<file path="src/rtl/ras_ckpt.sv">
// Return-address stack for the fetch stage: circular entry array with pointer and occupancy,
// overflow/underflow pulses, same-cycle push bypass and checkpoint restore on flush.
module ras_ckpt #(
    parameter  int DW         = 64,
    parameter  int DEPTH      = 16,
    parameter  int BYPASS     = 1,
    parameter  int RESTORE_OP = 1,
    localparam int PW         = $clog2(DEPTH),
    localparam int CW         = $clog2(DEPTH + 1)
) (
    input  logic          clock,
    input  logic          reset_n,
    input  logic          stall_i,
    input  logic          push_i,
    input  logic          pop_i,
    input  logic [DW-1:0] push_data_i,
    input  logic          flush_i,
    input  logic [PW-1:0] flush_ptr_i,
    input  logic [CW-1:0] flush_cnt_i,
    output logic [DW-1:0] top_data_o,
    output logic          top_vld_o,
    output logic [PW-1:0] ckpt_ptr_o,
    output logic [CW-1:0] ckpt_cnt_o,
    output logic          ovf_o,
    output logic          udf_o
);

    localparam logic [CW-1:0] FULL = CW'(DEPTH);

    logic [DW-1:0] mem_q [DEPTH];
    logic [PW-1:0] ptr_q, ptr_d;
    logic [CW-1:0] cnt_q, cnt_d;
    logic          ovf_q, ovf_d;
    logic          udf_q, udf_d;

    logic          pshEff, popEff, bypassEn, wrEn;
    logic [PW-1:0] baseP, wrAddr, topIdx;
    logic [CW-1:0] baseC;

    // Next state is computed from the restored checkpoint when flushing, otherwise from the live state
    always_comb begin
        pshEff   = push_i & ~stall_i;
        popEff   = pop_i & ~stall_i;
        baseP    = flush_i ? flush_ptr_i : ptr_q;
        baseC    = flush_i ? ((flush_cnt_i > FULL) ? FULL : flush_cnt_i) : cnt_q;
        ptr_d    = baseP;
        cnt_d    = baseC;
        wrEn     = 1'b0;
        wrAddr   = baseP;
        ovf_d    = 1'b0;
        udf_d    = 1'b0;
        if (!flush_i || (RESTORE_OP != 0)) begin
            if (pshEff && popEff && (baseC != '0)) begin
                wrEn   = 1'b1;
                wrAddr = baseP - PW'(1);
            end else if (pshEff) begin
                wrEn   = 1'b1;
                wrAddr = baseP;
                ptr_d  = baseP + PW'(1);
                if (baseC == FULL) begin
                    ovf_d = 1'b1;
                end else begin
                    cnt_d = baseC + CW'(1);
                end
            end else if (popEff) begin
                if (baseC != '0) begin
                    ptr_d = baseP - PW'(1);
                    cnt_d = baseC - CW'(1);
                end else begin
                    udf_d = 1'b1;
                end
            end
        end
    end

    always_ff @(posedge clock or negedge reset_n) begin
        if (!reset_n) begin
            ptr_q <= '0;
            cnt_q <= '0;
            ovf_q <= 1'b0;
            udf_q <= 1'b0;
            for (int i = 0; i < DEPTH; i++) begin
                mem_q[i] <= '0;
            end
        end else begin
            ptr_q <= ptr_d;
            cnt_q <= cnt_d;
            ovf_q <= ovf_d;
            udf_q <= udf_d;
            if (wrEn) begin
                mem_q[wrAddr] <= push_data_i;
            end
        end
    end

    // Top view follows the registered pointer; a flush becomes visible one cycle later
    always_comb begin
        bypassEn   = (BYPASS != 0) && pshEff && !flush_i;
        topIdx     = ptr_q - PW'(1);
        top_data_o = bypassEn ? push_data_i : mem_q[topIdx];
        top_vld_o  = (cnt_q != '0) | bypassEn;
    end

    assign ckpt_ptr_o = ptr_d;
    assign ckpt_cnt_o = cnt_d;
    assign ovf_o      = ovf_q;
    assign udf_o      = udf_q;

endmodule
</file>
<file path="config.mk">
export PLATFORM = asap7
export DESIGN_NAME = ras_ckpt
export DESIGN_NICKNAME = d
export VERILOG_FILES = /design/src/rtl/ras_ckpt.sv
export SDC_FILE = /design/constraint.sdc
export NUM_CORES = 2
export LEC_CHECK = 0
export BUFFER_PORTS_ARGS = -buffer_cell BUFx2_ASAP7_75t_R
export CAP_MARGIN = 25
export CORE_MARGIN = 1.5
export CORE_UTILIZATION = 35
export CORNER = TC
export DETAILED_ROUTE_END_ITERATION = 8
export GPL_TIMING_DRIVEN = 0
export HOLD_SLACK_MARGIN = 10.0
export SLEW_MARGIN = 20
export SYNTH_ARGS = -nofsm -noshare
export SYNTH_HDL_FRONTEND = slang
export SYNTH_SLANG_ARGS = --single-unit
</file>
<file path="constraint.sdc">
# times in ps, capacitances in fF
create_clock -name clock -period 500 [get_ports clock]
set_input_delay 100 -clock clock [delete_from_list [all_inputs] [get_ports clock]]
set_output_delay 100 -clock clock [all_outputs]
set_load 1 [all_outputs]
</file>
# Word-level counts from Yosys, hierarchy flattened
# Cells that the tools add are included.
dict set report op_classes {
  reduce_logical 7
  eq_ne 1
  add_sub_neg 5
  mux 29
  n_lt_le_gt_ge 4
  bitwise 6
}
# cell n
set ops {}
lappend ops {{1024-bit bitwise mux} 1}
lappend ops {{64-bit binary-select mux with 4-bit select} 1}
lappend ops {{64-bit demux with 4-bit select} 1}
lappend ops {{64-bit 2-to-1 mux} 4}
lappend ops {{5-bit 2-to-1 mux} 7}
lappend ops {{4-bit 2-to-1 mux} 6}
lappend ops {{5-bit >= comparator (second input constant)} 2}
lappend ops {{4-bit inverter with 5-bit output} 2}
lappend ops {{5-bit nonzero test} 2}
lappend ops {{1-bit 2-to-1 mux} 9}
lappend ops {{4-bit by 1-bit subtractor with 4-bit output (second input constant)} 2}
lappend ops {{5-bit by 1-bit adder with 5-bit output (second input constant)} 1}
lappend ops {{5-bit == test (second input constant)} 1}
lappend ops {{5-bit greater-than comparator (second input constant)} 1}
lappend ops {{5-bit by 1-bit less-than comparator with 1-bit output (second input constant)} 1}
lappend ops {{5-bit by 1-bit subtractor with 5-bit output (second input constant)} 1}
lappend ops {{4-bit by 1-bit adder with 4-bit output (second input constant)} 1}
lappend ops {{1-bit logical AND} 4}
lappend ops {{1-bit AND} 2}
lappend ops {{1-bit zero test} 1}
lappend ops {{1-bit inverter} 1}
lappend ops {{1-bit OR} 1}
dict set report totals {
  register_bits 1035
  elab_cells 72
  output_inout_bits 76
  input_bits 79
}

# Depth between registers and ports, before layout
dict set report logic_depth {
  word_depth 12
  depth_mapped 10
  ltp_nobuf 6
}

# Least setup slack after synthesis
# No wires, ideal clock.
dict set report synth_timing {
  kind {input port to output port}
  startpoint {input port flush_i}
  endpoint {output port ckpt_ptr_o[1]}
  path_stages 8
  slack_ps 61.2
  t_required_ps 400.0
  arrival_ps 338.8
  path_buffers 3
  path_cell_list {BUFx6f > BUFx4f > BUFx2 > AO21x1 > OA211x2 > AO221x1 > NOR2x1 > XNOR2x2}
}
dict set report synth_via {
  elab_chain_cells 6
  word_cells_on_any_way 10
  cone_classes {add/sub: 2; mux: 6; reduce/logical: 2}
}
# item line
set synth_rtl {}
lappend synth_rtl {{start, declared} 17} ;# input logic flush_i,
lappend synth_rtl {{4-bit 2-to-1 mux / 5-bit 2-to-1 mux (equally long branches)} {44, 45}}
lappend synth_rtl {{4-bit by 1-bit subtractor with 4-bit output / 5-bit nonzero test (equally long branches)} {67, 53, 66}}
lappend synth_rtl {{4-bit 2-to-1 mux} 66} ;# if (baseC != '0) begin
lappend synth_rtl {{4-bit 2-to-1 mux} 65} ;# end else if (popEff) begin
lappend synth_rtl {{4-bit 2-to-1 mux} 56} ;# end else if (pshEff) begin
lappend synth_rtl {{4-bit 2-to-1 mux (*)} 53} ;# if (pshEff && popEff && (baseC != '0)) begin
lappend synth_rtl {{end, declared} 22} ;# output logic [PW-1:0] ckpt_ptr_o,
# Mark *: on every way between the ends. The rest lies on a longest branch, timed or not.

# Worst setup path in the final report
dict set report layout_timing {
  startpoint {register ptr_q[0]}
  endpoint {output port top_data_o[60]}
}
dict set report layout_via {
  elab_chain_cells 6
}
# item line
set layout_rtl {}
lappend layout_rtl {{start, declared} 31} ;# logic [PW-1:0] ptr_q, ptr_d;
lappend layout_rtl {{start signal, assigned} 86} ;# ptr_q <= ptr_d;
lappend layout_rtl {{4-bit by 1-bit subtractor with 4-bit output} 99} ;# topIdx = ptr_q - PW'(1);
lappend layout_rtl {{4-bit inverter with 5-bit output (not written as such)} 100} ;# top_data_o = bypassEn ? push_data_i : mem_q[topIdx];
lappend layout_rtl {{64-bit binary-select mux with 4-bit select} 100}
lappend layout_rtl {{64-bit 2-to-1 mux (not written as such) (2 in series)} 100}
lappend layout_rtl {{64-bit 2-to-1 mux} 100}
lappend layout_rtl {{end, declared} 20} ;# output logic [DW-1:0] top_data_o,
# No other way between the ends. The select of a mux whose other input is x is not followed.

==> metrics.md <==
| Metric | Value |
|---|---|
| Status | complete, but fails checks |
| Violated checks | negative setup slack |
| Core Util, Final | 40.64% |
| Drt first pass iters | 8 |
| Xor/xnor share of the synthesized area | 0.08594% |
| Worst slew pin tran | 212.8 ps |
| Buf+Inv Stages, Crit Path | 5 |
| Worst-path cell chain | BUFx6f -> BUFx12f -> AND3x4 -> XNOR2x2 -> BUFx6f -> BUFx12f -> OR3x1 -> OA211x2 -> OR3x1 -> OA21x2 -> BUFx3 |
| Number of diodes | 0 |
| Post-synthesis cell count | 6677 |
| Clk buf depth | 3 |
| DR iter-0 viols | 2765 |
| Register area | 392.3 sq um |
| Sink Count | 1035 |
| H-tree levels | 2 |
| CP Data Arrival Time | 497 ps |
| CORE AREA | 0.002646 sq mm |
| Sequential share of the synthesized area | 42.05% |
| Area of the multi-input gates | 436.6 sq um |
| Vias in the first global route | 66080 |
| Most common library cells after synthesis | 1115 x OA21x2, 1065 x INVx1, 1035 x DFFASRHQNx1 |
| CP max FO | 5 |
| Die footprint | 0.002985 sq mm |
| Root buffer cell | BUFx16f |
| Setup slack, reg-to-reg | 33 ps |
| Synth top area share | 42.05% |
| Yosys warns | 1 |
| Combinational share of power | 45.2% |
| GRT Overall Usage | 16.68% |
| Placed Area | 0.001014 sq mm |
| DP Wirelength | 30.28 mm |
| Post-route design area | 0.001075 sq mm |
| Required time worst endpoint | 400 ps |
| Num CTS Buffers | 61 |
| Adder-cell area share of the yosys netlist | 0% |
| # IOs | 155 |
| Max Fclk | 1676 MHz |
| Clock power share | 17.6% |
| Main combinational cell family by area after synthesis | compound AO/OA/AOI/OAI gates |
| Netlist cell types | 38 |
| Remaining antenna violation count | 0 |
| Tot Pwr | 13.42 mW |
| Post-synthesis async set-or-reset flop share | 100.0% |
| Skew-Pair Late Insertion Delay | 105 ps |
| CTS tree | done |
| DR DRC count | 0 |
| Final Hold Fails | 0 |
| Net Sw Frac | 35.24% |
| Max-cap violations | 0 |
| Via count | 84270 |
| Setup Skew | 13.04 ps |
| Synth top area cells | DFFASRHQNx1 42%, OA21x2 12%, AO211x2 9.6% |
| Top-count cell post-synth | OA21x2 |
| Die H | 54.63 microns |
| Share of cells above drive strength 1 | 39.87% |
| RSZ-0062 raised after global routing | yes |
| Hold/Removal Path Class | primary input to async pin |
| Final min period | 596.7 ps |
| Crit path max-delay cell type | DFFASRHQNx1 |
| Number of synthesized register bits | 1035 |
| Post-layout nets | 8105 |
| First-pass GRT wire length | 55.49 mm |
| Post-place setup slack | -110.8 ps |
| Row count | 190 |
| Switching power | 4.730 mW |
| Via-to-Cell Ratio | 9.749 |
| Crit-path leading delay family | buffers and inverters |
| Die width | 54.63 microns |
| Maximum vdd drop | 5.763 mV |
| Area grow syn2layout | 15.22% |
| Final setup viols | 64 |
| Congestion Overflow GR | 0 |
| Fill cells | 12730 |
| Crit Path Category | register to primary output |
| I/O Buffers | 152 |
| Cell taking the most area after synthesis | DFFASRHQNx1 |
| Seq pwr share | 37.2% |
| Post-synthesis compound-gate area fraction | 31.62% |
| Worst setup margin | -96.73 ps |
| Worst-path clk slew | 16 ps |
| Routability cong. | 0.6914 |
| Worst setup EP type | primary output |
| Crit-path max cell delay | 59 ps |
| Slew Viols, Final | 0 |
| Final cycle utilization of the critical path | 119.3% |
| Slew headroom | 33.50% |
| Starting Density | 35.27% |
| Synthesized area | 933.1 sq um |
| Avg WL per Cell | 5.106 microns |
| P per Cell Area | 12480 mW/mm^2 |
| Startpoint Class | register |
| Final WL | 44.13 mm |
| Simple-Gate Fraction of Synth Area | 14.92% |
| Main synth FF type | DFFASRHQNx1 |
| Int Power | 8.691 mW |
| Leak | 762.6 nW |
| Avg Synthesized Cell Area | 0.1398 sq um |
| Largest net degree at the start of global routing | 79 |
[worst register-to-register path, delay by kind of cell (launching register included)]
family | cells | stage delay [ps]
AOI/OAI and AO/OA | 3 | 106
DFF | 1 | 60
and+or+nand+nor | 2 | 49
buffers and inverters | 6 | 227
[timing repair]
| action | in CTS | in global routing |
|---|---|---|
| resized for setup | 444 | 235 |
| cloned | 2 | 20 |
| pin swaps | 23 | 40 |
| hold buffers | 1 | 0 |
| hold endpoints to repair | 23 | 0 |
| setup endpoints to repair | 71 | 72 |
| setup buffers | 8 | 52 |
[path summary, 6_finish.rpt]
kind / start / end / cells past startpoint
max: ptr_q[0]$_DFF_PN0_ / top_data_o[60] / 11
min: reset_n / mem_q[263]$_DFFE_PN0P_ / 3
max reg2reg: ptr_q[0]$_DFF_PN0_ / mem_q[285]$_DFFE_PN0P_ / 11
min reg2reg: mem_q[622]$_DFFE_PN0P_ / mem_q[622]$_DFFE_PN0P_ / 2
max in group asynchronous: reset_n / mem_q[230]$_DFFE_PN0P_ / 7
min in group clock: pop_i / ovf_o$_DFF_PN0_ / 3
[registers in the layout (all words and copies together) (netlist names)]
name and cells:
udf_o 1, mem_q 1024, ovf_o 1, cnt_q 5
ptr_q 4
[area by class of cell]
type,count,share of cell area (%)
Tie cell,1035,4.211
Sequential cell,1035,36.49
Tap cell,572,1.551
Buffer,785,6.935
Clock inverter,19,0.1668
Clock buffer,90,2.868
Inverter,1066,4.356
Multi-Input combinational cell,3788,40.61
Timing Repair Buffer,254,2.808
[routing by layer]
metal / track usage (%) / wire [microns]
M7: 0.03694 / 39
M6: 0.2969 / 241
M5: 6.816 / 2889
M4: 11.27 / 8967
M3: 31.01 / 19470
M2: 33.50 / 12520
[logic make-up (layout without fill, tap and decap cells)]
group / Yosys count / in the layout
other: 1 / 1035
buffers and inverters: 1854 / 2214
DFF: 1035 / 1035
and+or+nand+nor: 1414 / 1415
xor gates and xnor gates: 5 / 5
AOI/OAI and AO/OA: 2368 / 2368
[metrics by stage]
step / TNS (ps) / cells / hold slack (ps)
final: -5177 / 8644 / 38.05
after global routing: -5757 / 8644 / 36.63
after CTS: -5817 / 8573 / 22.87
after detailed placement: -5049 / 8454 / 72.03
after global placement: -1680230 / 8435 / 71.51
after floorplan: 0 / 7711 / 70.23
[placed cells by master (no fill, tap or decap), types with 176 or more instances in the layout]
| master | synthesis | routed |
|---|---|---|
| BUFx3 | 32 | 176 |
| TIEHIx1 | 1 | 1035 |
| INVx1 | 1065 | 1061 |
| OR3x1 | 353 | 353 |
| OA21x2 | 1115 | 1115 |
| OA211x2 | 324 | 324 |
| AO211x2 | 384 | 384 |
| OR5x1 | 512 | 512 |
| AND2x2 | 192 | 182 |
| DFFASRHQNx1 | 1035 | 1035 |
| BUFx2 | 739 | 643 |
| NAND2x1 | 189 | 185 |
| AO21x1 | 415 | 411 |
[power by group through the flow]
stage	Sequential, mW	Combinational, mW	Clock (mW)
after floorplan	4.86	4.24	0
after global placement	5.14	5.42	0
after detailed placement	5.02	5.47	0
after CTS	4.97	5.66	2.32
after global routing	5.03	6.14	2.40
final	5.00	6.07	2.36
Power figures use the tool's default switching activity.
